==> config.mk <==
export PLATFORM = ihp-sg13g2
export DESIGN_NAME = param_seq_detector
export DESIGN_NICKNAME = d
export VERILOG_FILES = /design/src/rtl/seq_det_pkg.sv /design/src/rtl/hex_to_seg.sv /design/src/rtl/param_seq_detector.sv
export SDC_FILE = /design/constraint.sdc
export NUM_CORES = 1
export LEC_CHECK = 0
export BUFFER_PORTS_ARGS = -buffer_cell sg13g2_buf_2
export CAP_MARGIN = 25
export CORE_ASPECT_RATIO = 0.8
export CORE_MARGIN = 20
export CORE_UTILIZATION = 35
export DETAILED_ROUTE_END_ITERATION = 16
export GPL_ROUTABILITY_DRIVEN = 0
export PLACE_DENSITY_LB_ADDON = 0.05
export SYNTH_ARGS = -nofsm -noshare
export SYNTH_HDL_FRONTEND = slang
export SYNTH_SLANG_ARGS = --single-unit
==> constraint.sdc <==
create_clock -name clk -period 1.4 [get_ports clk]
set_input_delay 0.07 -clock clk [delete_from_list [all_inputs] [get_ports clk]]
set_output_delay 0.07 -clock clk [all_outputs]
set_load 0.01 [all_outputs]
==> src/rtl/seq_det_pkg.sv <==
// Shared constants and types for the serial pattern detector.
// Holds the 7-segment glyph table for hex digits 0-F and the DP bit position.
package seq_det_pkg;

    typedef logic [7:0] seg_t;

    localparam int SEG_DP = 7;

    // Active-high segments a..g in bits 6:0; DP (bit 7) is off in every glyph.
    localparam seg_t SEG_HEX [16] = '{
        8'h3F, 8'h06, 8'h5B, 8'h4F, 8'h66, 8'h6D, 8'h7D, 8'h07,
        8'h7F, 8'h6F, 8'h77, 8'h7C, 8'h39, 8'h5E, 8'h79, 8'h71
    };

endpackage

==> src/rtl/hex_to_seg.sv <==
// Combinational 4-bit hex digit to 7-segment decoder (segments a..g, active-high).
module hex_to_seg
    import seq_det_pkg::*;
(
    input  logic [3:0] digit,
    output logic [6:0] glyph
);

    always_comb begin
        glyph = SEG_HEX[digit][6:0];
    end

endmodule

==> src/rtl/param_seq_detector.sv <==
// Parametrised serial pattern detector with saturating hit counter and 7-segment readout.
// Optional build macro SEQ_DET_MASK_EN adds a per-bit don't-care mask (pat_mask) loaded with pat_ld.
module param_seq_detector
    import seq_det_pkg::*;
#(
    parameter int               PAT_W   = 4,
    parameter logic [PAT_W-1:0] PATTERN = 4'b1010,
    parameter bit               OVERLAP = 1'b1,
    parameter int               CNT_W   = 4
) (
    input  logic             clk,
    input  logic             rst,
    input  logic             en,
    input  logic             x,
    input  logic             pat_ld,
    input  logic [PAT_W-1:0] pat_in,
`ifdef SEQ_DET_MASK_EN
    input  logic [PAT_W-1:0] pat_mask,
`endif
    input  logic             cnt_clr,
    output logic             detect,
    output logic [CNT_W-1:0] hit_count,
    output seg_t             seg
);

    localparam int FILL_W = $clog2(PAT_W + 1);
    localparam logic [FILL_W-1:0] FILL_MAX  = FILL_W'(PAT_W);
    localparam logic [FILL_W-1:0] FILL_ARM  = FILL_W'(PAT_W - 1);
    localparam logic [CNT_W-1:0]  CNT_MAX   = '1;

    // Only the newest PAT_W-1 bits are kept; the incoming x completes the window.
    logic [PAT_W-2:0] shreg_q, shreg_d;
    logic [FILL_W-1:0] fill_q, fill_d;
    logic [PAT_W-1:0] pattern_q, pattern_d;
    logic [PAT_W-1:0] care;
    logic [PAT_W-1:0] window;
    logic [CNT_W-1:0] hit_q, hit_d;
    logic             detect_q;
    seg_t             seg_q, seg_d;
    logic             match;
    logic [6:0]       glyph;

`ifdef SEQ_DET_MASK_EN
    logic [PAT_W-1:0] mask_q, mask_d;

    always_comb begin
        mask_d = pat_ld ? pat_mask : mask_q;
        care   = ~mask_q;
    end

    always_ff @(posedge clk or posedge rst) begin
        if (rst) mask_q <= '0;
        else     mask_q <= mask_d;
    end
`else
    always_comb begin
        care = '1;
    end
`endif

    always_comb begin
        window = {shreg_q, x};
        match  = en && !pat_ld && (fill_q >= FILL_ARM)
                 && (((window ^ pattern_q) & care) == '0);
    end

    always_comb begin
        shreg_d   = shreg_q;
        fill_d    = fill_q;
        pattern_d = pattern_q;
        if (pat_ld) begin
            pattern_d = pat_in;
            shreg_d   = '0;
            fill_d    = '0;
        end else if (en) begin
            if (match && (OVERLAP == 1'b0)) begin
                shreg_d = '0;
                fill_d  = '0;
            end else begin
                shreg_d = window[PAT_W-2:0];
                fill_d  = (fill_q == FILL_MAX) ? fill_q : fill_q + FILL_W'(1);
            end
        end
    end

    always_comb begin
        hit_d = hit_q;
        if (cnt_clr)
            hit_d = '0;
        else if (match && (hit_q != CNT_MAX))
            hit_d = hit_q + CNT_W'(1);
    end

    hex_to_seg u_hex_to_seg (
        .digit (4'(hit_d)),
        .glyph (glyph)
    );

    // Display tracks next-state values so the DP lines up with detect.
    always_comb begin
        seg_d         = {1'b0, glyph};
        seg_d[SEG_DP] = match;
    end

    always_ff @(posedge clk or posedge rst) begin
        if (rst) begin
            shreg_q   <= '0;
            fill_q    <= '0;
            pattern_q <= PATTERN;
            hit_q     <= '0;
            detect_q  <= 1'b0;
            seg_q     <= SEG_HEX[0];
        end else begin
            shreg_q   <= shreg_d;
            fill_q    <= fill_d;
            pattern_q <= pattern_d;
            hit_q     <= hit_d;
            detect_q  <= match;
            seg_q     <= seg_d;
        end
    end

    assign detect    = detect_q;
    assign hit_count = hit_q;
    assign seg       = seg_q;

endmodule

==> flow_metrics.tcl, run 1 <==
set metrics [dict create \
    status "finished clean" \
    grt_pass1_vias 1331 \
    maxSlewHeadroom_pct 90.9 \
    design_area_um2 2820 \
    via_count 1261 \
    rsz0062_at_grt "no" \
    drt_wl_total_mm 5.09 \
    synth_cell_types 32 \
    synth_flop_cell "dfrbpq_1" \
    rows 19 \
    maxCapViolations 0 \
    arrival_ns 1.34 \
    synth_xor_area_share_pct 4.07 \
    antenna_found_initial 0 \
    grt_max_degree 9 \
    critPathKind "flop to flop" \
    synth_compound_area_share_pct 15.5 \
    drc 0 \
    drv_slew 0 \
    stdcell_count 205 \
    drt.antenna.violating_nets 0 \
    setup_viol 0 \
    port-buffer-count 22 \
    post-route-util_pct 41.8 \
    hold_class "input port to flop" \
    start_util_pct 36.9 \
    fmax_ghz 0.774 \
    synth_mux_area_share_pct 2.18 \
    synth_comb_area_leader "simple AND/OR/NAND/NOR gates" \
    yosysWarnings 1 \
    nets 215 \
    chipHeight_um 116 \
    multiInputGateArea_um2 1230 \
    hold_depth 2 \
    syn_area_per_cell_um2 15.0 \
    fp.dieW_um 134 \
    critPathMaxStageDelay_ns 0.20 \
    grt_pass1_wl_mm 8.21 \
    root_buffer "buf_4" \
    path_clk_slew_ns 0.05 \
    p_switching_mw 0.188 \
    cts.path.max_buffers 2 \
    cts.repair.resized 0 \
    n_tap_cell 0 \
    grt_usage_pct 4.64 \
    p_leak_nw 253 \
    synth_cells 166 \
    io_pins 23 \
    pwr-share-seq_pct 71.6 \
    pwr-share-clk_pct 22.9 \
    fin_crit_sh_pct 92.2 \
    tns_ns 0 \
    period_needed_ns 1.29 \
    synth_nets 176 \
    numCtsBuffers 5 \
    vdd_drop_max_mv 3.02 \
    tightest_slew_ns 0.229 \
    tritoncts "built" \
    synth_seq_cells 22 \
    switching_share_pct 15.4 \
    crit_slowest_cell "dfrbpq_1" \
    power.density_nw_per_um2 432 \
    rr_worst_depth 8 \
    finalHoldViolCount 0 \
    vias_per_cell 6.15 \
    p_comb_share_pct 5.5 \
    drive_above_1_share_pct 17.6 \
    synth_seq_area_share_pct 43.2 \
    cts_sinks 22 \
    fillers 445 \
    cp-start-kind "flop" \
    worst_slack_ns 0.109 \
    n_antenna_cell 0 \
    layout_common_cells "25 x buf_2, 22 x dfrbpq_1, 19 x a21oi_1" \
    drv_fanout 0 \
    fp.coreArea_um2 6760 \
    r2r_setup_slack_ns 0.11 \
    path_cells "xor2_1, nor4_2, buf_2, nand2_2, inv_2, xnor2_1, o21ai_1, a221oi_1" \
    wl_per_cell_um 24.8 \
    worstSkewPairLatency_ns 0.19 \
    pre_cts_ws_ns 0.0626 \
    htree_levels 2 \
    final_common_cell "buf_2" \
    placed_cells 196 \
    internal_power_mw 1.03 \
    end_kind "flop" \
    drtPass1Iterations 4 \
    cp_max_fo 8 \
    grt_overflow 0 \
    synth_area_um2 2490 \
    clock-skew-final_ns 0.00648 \
    critPathBufInv 2 \
    cp.required_ns 1.45 \
    yosys.area_share.simple_pct 27.4 \
    crit_family "XOR/XNOR gates" \
    area.sequential_um2 1080 \
    placed_area_um2 2710 \
    drt_iter0_markers 54 \
    areaGrowthSynthToFinish_pct 13.2 \
    dp_hpwl_mm 3.98 \
    path_depth 8 \
    die_area_um2 15500 \
]
-- flip-flops by register name, summed over array words and instances (netlist names) --
name       cells
fill_q         3
hit_count      4
shreg_q        3
pattern_q      4
seg            8
-- cell families after synthesis --
kind of cell | Yosys count
multiplexers | 3
XOR/XNOR | 7
AND/OR/NAND/NOR | 75
buffers and inverters | 23
AO/OA/AOI/OAI | 36
flip-flops | 22
-- power by group through the flow --
stage          clock, mW  sequential [mW]  combinational, mW
2_1_floorplan          0            0.881             0.0436
3_3_place_gp           0            0.883             0.0660
3_5_place_dp           0            0.884             0.0661
4_1_cts            0.286            0.873             0.0663
5_1_grt            0.309            0.873             0.0743
6_report           0.279            0.873             0.0674
-- routing by layer --
layer	GRT usage, %	wire (µm)	vias up	share of wire, %
Metal5	0	0	-	0
Metal4	0	63	0	1.2
Metal3	8.55	2640	14	52
Metal2	10.1	2390	582	47
Metal1	-	-	665	-
-- per-stage QoR --
| step | hold slack (ns) | power [mW] |
|---|---|---|
| final | 0.0137 | 1.22 |
| after detailed placement | 0.209 | 0.950 |
| after global placement | 0.209 | 0.949 |
| after global routing | 0.0125 | 1.26 |
| after CTS | 0.00547 | 1.23 |
| after floorplan | 0.147 | 0.925 |
-- synth_stat cells (4+ instances only) --
| master | n | area [µm²] |
|---|---|---|
| xor2_1 | 4 | 58.1 |
| nor2_1 | 16 | 116 |
| nand2_1 | 11 | 79.8 |
| nor3_1 | 5 | 45.4 |
| buf_1 | 8 | 58.1 |
| dfrbpq_1 | 22 | 1080 |
| nand2b_1 | 13 | 118 |
| a221oi_1 | 6 | 87.1 |
| or2_1 | 4 | 36.3 |
| nand3_1 | 6 | 54.4 |
| inv_1 | 10 | 54.4 |
| a21oi_1 | 19 | 172 |
-- repair_timing --
action                                 CTS  global route
setup endpoints to repair                0             8
setup buffers                            0             1
endpoints found under the hold margin    0             1
hold buffers                             0             1
-- worst paths after layout --
kind,startpoint,end
max,shreg_q[1],seg[1]
min,pat_in[3],pattern_q[3]
max reg2reg,shreg_q[1],seg[1]
min reg2reg,shreg_q[0],shreg_q[1]
max in group asynchronous,rst,shreg_q[0]
min in group asynchronous,rst,hit_count[1]
-- cell type report --
type / count / share of cell area, %
multi-input combinational: 121 / 43.4
sequential: 22 / 38.2
timing repair buffer: 44 / 13.2
clock buffer: 5 / 2.57
inverter: 11 / 2.19
clock inverter: 2 / 0.386
Power figures use the tool's default switching activity.
==> run 2, diff against run 1 <==
--- a/config.mk
+++ b/config.mk
@@ -12,6 +12,7 @@
 export CORE_UTILIZATION = 35
 export DETAILED_ROUTE_END_ITERATION = 16
 export GPL_ROUTABILITY_DRIVEN = 0
+export HOLD_SLACK_MARGIN = 0.06
 export PLACE_DENSITY_LB_ADDON = 0.05
 export SYNTH_ARGS = -nofsm -noshare
 export SYNTH_HDL_FRONTEND = slang
==> run 2 against run 1 <==
Net effect:
- combinational power grew 17%
- via count increased by 3.2%
- routed wire length grew 2.3%
- sequential power hardly changed
- core utilization increased by 1.7 points
- register-to-register slack is essentially flat
- critical path type is now input port to flop
- critical endpoint unchanged
==> flow_metrics.tcl, run 2 (synthesized netlist as in run 1, its figures left out) <==
set metrics [dict create \
    start_util_pct 36.9 \
    maxSlewHeadroom_pct 90.9 \
    final_common_cell "buf_2" \
    die_area_um2 15500 \
    post-route-util_pct 43.4 \
    path_cells "dlygate4sd3_1, buf_2, nand2b_1, nor2_2, nand2_2, inv_2, xnor2_1, o21ai_1, a221oi_1" \
    hold_class "input port to flop" \
    n_antenna_cell 0 \
    grt_usage_pct 4.72 \
    grt.metal4_usage_pct 0 \
    tightest_slew_ns 0.228 \
    stdcell_count 213 \
    crit_slowest_cell "dlygate4sd3_1" \
    wl_per_cell_um 24.4 \
    metal3_usage_pct 8.53 \
    grt_pass1_wl_mm 8.35 \
    vias_per_cell 6.11 \
    root_buffer "buf_4" \
    critPathBufInv 3 \
    antenna_found_initial 0 \
    arrival_ns 1.36 \
    fp.dieW_um 134 \
    r2r-start "shreg_q[1]" \
    cts.repair.resized 0 \
    dp_hpwl_mm 3.98 \
    cp.required_ns 1.45 \
    grt_overflow 0 \
    pwr-share-seq_pct 70.9 \
    p_comb_share_pct 6.4 \
    finalHoldViolCount 0 \
    chipHeight_um 116 \
    cp-start-kind "input port" \
    p_switching_mw 0.191 \
    n_tap_cell 0 \
    cts_sinks 22 \
    layout_common_cells "25 x buf_2, 22 x dfrbpq_1, 20 x buf_1" \
    via_count 1301 \
    drt_wl_total_mm 5.21 \
    drc 0 \
    maxCapViolations 0 \
    drtPass1Iterations 4 \
    htree_levels 2 \
    grt_pass1_vias 1354 \
    worstSkewPairLatency_ns 0.19 \
    min_from "en" \
    numCtsBuffers 5 \
    status "finished clean" \
    drt.antenna.violating_nets 0 \
    nets 223 \
    fmax_ghz 0.765 \
    fin_hold_ws_ns 0.0891 \
    crit_family "buffers and inverters" \
    gr-usage-metal2_pct 10.5 \
    cts.path.max_buffers 2 \
    tritoncts "built" \
    grt_max_degree 9 \
    pwr-share-clk_pct 22.7 \
    fin_crit_sh_pct 93.4 \
    crit_start "pat_ld" \
    drt_iter0_markers 85 \
    setup_viol 0 \
    placed_cells 196 \
    drv_slew 0 \
    end_kind "flop" \
    busiest_layer "Metal2" \
    port-buffer-count 22 \
    critPathMaxStageDelay_ns 0.36 \
    critPathKind "input port to flop" \
    power.density_nw_per_um2 420 \
    largest_reg_flops 8 \
    tns_ns 0 \
    rows 19 \
    cp_max_fo 8 \
    clock-skew-final_ns 0.00564 \
    internal_power_mw 1.04 \
    path_clk_slew_ns 0.05 \
    p_leak_nw 248 \
    rsz0062_at_grt "no" \
    switching_share_pct 15.5 \
    drive_above_1_share_pct 16.9 \
    fp.coreArea_um2 6760 \
    drv_fanout 0 \
    period_needed_ns 1.31 \
    areaGrowthSynthToFinish_pct 17.7 \
    io_pins 23 \
    vdd_drop_max_mv 3.16 \
]
[run 2: per-stage QoR]
stage               instance area [µm²]  setup WS [ns]  power [mW]
finish                             2940         0.0930        1.23
global route                       2940        0.00313        1.27
CTS                                2900         0.0397        1.24
detailed placement                 2710         0.0626       0.950
global placement                   2710          0.110       0.949
floorplan                          2490          0.286       0.925
[run 2: worst reg2reg max path: cells and delay by family, from the launching register on]
kind / cells / stage delay, ns
compound gates: 2 / 0.24
xor+xnor: 2 / 0.26
buf+inv: 2 / 0.24
flops: 1 / 0.21
simple gates: 2 / 0.22
[run 2: worst paths after layout]
| path | cells after the start | to | slack [ns] |
|---|---|---|---|
| worst max-delay path | 9 | seg[1] | 0.09 |
| worst min-delay path | 3 | shreg_q[1] | 0.09 |
| worst max register to register | 8 | seg[1] | 0.10 |
| worst min register to register | 2 | shreg_q[1] | 0.31 |
| max in group asynchronous | 3 | shreg_q[0] | 0.87 |
| min in group asynchronous | 2 | hit_count[1] | 0.23 |
[run 2: cell type report]
class,instances,area (µm²)
fill,437,3820
multi-input combinational,121,1230
sequential,22,1080
timing repair buffer,52,486
clock buffer,5,72.6
inverter,11,61.7
clock inverter,2,10.9
[run 2: power groups by stage]
stage	Clock (mW)	Sequential [mW]	Combinational, mW
finish	0.280	0.873	0.0791
global placement	0	0.883	0.0660
detailed placement	0	0.884	0.0661
global route	0.309	0.873	0.0862
CTS	0.286	0.873	0.0763
floorplan	0	0.881	0.0436
[run 2: layer usage]
layer   up-vias  share of wire, %  routed length (µm)
Metal1      681                 -                   -
Metal2      596                47                2450
Metal3       24                51                2640
Metal4        0               2.3                 119
Metal5        -                 0                   0
[run 2: what timing repair did]
| action | CTS | global route |
|---|---|---|
| hold buffers | 6 | 1 |
| hold endpoints to repair | 8 | 1 |
| endpoints found under the setup margin | 0 | 8 |
| setup buffers | 0 | 3 |
==> run 3, diff against run 2 <==
--- a/config.mk
+++ b/config.mk
@@ -9,7 +9,7 @@
 export CAP_MARGIN = 25
 export CORE_ASPECT_RATIO = 0.8
 export CORE_MARGIN = 20
-export CORE_UTILIZATION = 35
+export CORE_UTILIZATION = 38
 export DETAILED_ROUTE_END_ITERATION = 16
 export GPL_ROUTABILITY_DRIVEN = 0
 export HOLD_SLACK_MARGIN = 0.06
==> run 3 against run 2 <==
Net effect:
- register-to-register slack barely moved
- fmax rose by 1.6%
- hold slack got worse by 0.017 ns
- critical path type is now flop to flop
==> flow_metrics.tcl, run 3 (synthesized netlist as in run 1, its figures left out) <==
set metrics [dict create \
    r2r_setup_slack_ns 0.11 \
    rsz0062_at_grt "yes" \
    cts.path.max_buffers 2 \
    worstSkewPairLatency_ns 0.19 \
    stdcell_count 210 \
    p_leak_nw 213 \
    drc 0 \
    grt_pass1_vias 1352 \
    port-buffer-count 22 \
    r2r-start "shreg_q[1]" \
    nets 220 \
    n_tap_cell 0 \
    cp_max_fo 7 \
    finalPower_mw 1.22 \
    root_buffer "buf_4" \
    fp.coreArea_um2 6140 \
    drt.antenna.violating_nets 0 \
    chipHeight_um 112 \
    io_pins 23 \
    fin_crit_sh_pct 91.9 \
    placed_area_um2 2710 \
    die_area_um2 14700 \
    areaGrowthSynthToFinish_pct 16.9 \
    critPathMaxStageDelay_ns 0.25 \
    tritoncts "built" \
    design_area_um2 2920 \
    crit_slowest_cell "nor4_2" \
    drive_above_1_share_pct 18.6 \
    n_antenna_cell 0 \
    setup_viol 0 \
    power.density_nw_per_um2 420 \
    maxCapViolations 0 \
    status "finished clean" \
    tightest_slew_ns 0.229 \
    clock-skew-final_ns 0.00737 \
    drt_iter0_markers 67 \
    path_cells "xor2_1, nor4_2, nand2_2, inv_2, xnor2_1, o21ai_1, a221oi_1" \
    crit_start "shreg_q[1]" \
    final_common_cell "buf_2" \
    post-route-util_pct 47.5 \
    r2r_end "seg[1]" \
    placed_cells 194 \
    drt_wl_total_mm 4.77 \
    layout_common_cells "27 x buf_2, 22 x dfrbpq_1, 19 x a21oi_1" \
    via_count 1266 \
    fp.dieW_um 131 \
    setup.worst_path.end "seg[1]" \
    vdd_drop_max_mv 3.19 \
    rr_worst_depth 7 \
    grt_usage_pct 4.69 \
    period_needed_ns 1.29 \
    cts_sinks 22 \
    drv_fanout 0 \
    maxSlewHeadroom_pct 90.9 \
    start_util_pct 40.6 \
    antenna_found_initial 0 \
    arrival_ns 1.34 \
    largest_reg_flops 8 \
    crit_family "simple AND/OR/NAND/NOR gates" \
    hold_class "input port to flop" \
    finalHoldViolCount 0 \
    tns_ns 0 \
    fillers 378 \
    cp.required_ns 1.45 \
    htree_levels 2 \
    numCtsBuffers 5 \
    grt_overflow 0 \
    fmax_ghz 0.777 \
    min_from "pat_in[2]" \
    grt_max_degree 9 \
    cp-start-kind "flop" \
    dp_hpwl_mm 3.75 \
    rows 18 \
    drv_slew 0 \
    end_kind "flop" \
    vias_per_cell 6.03 \
    wl_per_cell_um 22.7 \
    critPathKind "flop to flop" \
    drtPass1Iterations 4 \
    path_depth 7 \
    path_clk_slew_ns 0.04 \
    grt_pass1_wl_mm 7.81 \
    critPathBufInv 1 \
]
==> run 3: changes by cell type in the layout (fill, tap and decap cells not counted), sizes merged <==
cell | before | now
dlygate4sd3 | 7 | 6
buf | 50 | 48
==> run 3: cell type report <==
type | instances | area, µm² | area share (%)
multi-input cells | 121 | 1230 | 42.1
clock inverters | 2 | 10.9 | 0.373
flip-flops and latches | 22 | 1080 | 37.0
clock buffers | 5 | 72.6 | 2.49
repair buffers | 49 | 466 | 16.0
inverters | 11 | 61.7 | 2.12
==> run 3: through the flow <==
| step | setup slack [ns] | hold WS, ns |
|---|---|---|
| global placement | 0.0736 | 0.208 |
| global route | -0.00367 | 0.0638 |
| floorplan | 0.286 | 0.147 |
| detailed placement | 0.0771 | 0.212 |
| finish | 0.113 | 0.0724 |
| CTS | 0.0555 | 0.0631 |
==> run 3: routing by layer <==
layer | wire [µm] | track usage [%] | vias up | share of wire [%]
Metal1 | - | - | 669 | -
Metal2 | 2260 | 10.2 | 583 | 47
Metal3 | 2460 | 8.69 | 14 | 52
Metal4 | 49 | 0.0332 | 0 | 1.0
Metal5 | 0 | 0 | - | 0
==> run 3: what timing repair did <==
| item | CTS | global route |
|---|---|---|
| resized for setup | 0 | 1 |
| hold endpoints to repair | 7 | 1 |
| setup buffers | 0 | 3 |
| endpoints found under the setup margin | 0 | 2 |
| hold buffers | 5 | 1 |
==> run 3: how the worst min path moves through the flow <==
stage	to	slack, ns	cells past startpoint
2_1_floorplan	pattern_q[1]	0.15	1
3_3_place_gp	pattern_q[1]	0.21	2
3_5_place_dp	pattern_q[1]	0.21	2
4_1_cts	pattern_q[0]	0.06	2
5_1_grt	pattern_q[2]	0.06	2
6_report	pattern_q[2]	0.07	2
==> run 3: where the power goes <==
part / switching, mW / total, mW / internal (mW)
logic: 0.0367 / 0.0773 / 0.0406
registers: 0.00931 / 0.874 / 0.864
clock network: 0.137 / 0.274 / 0.136
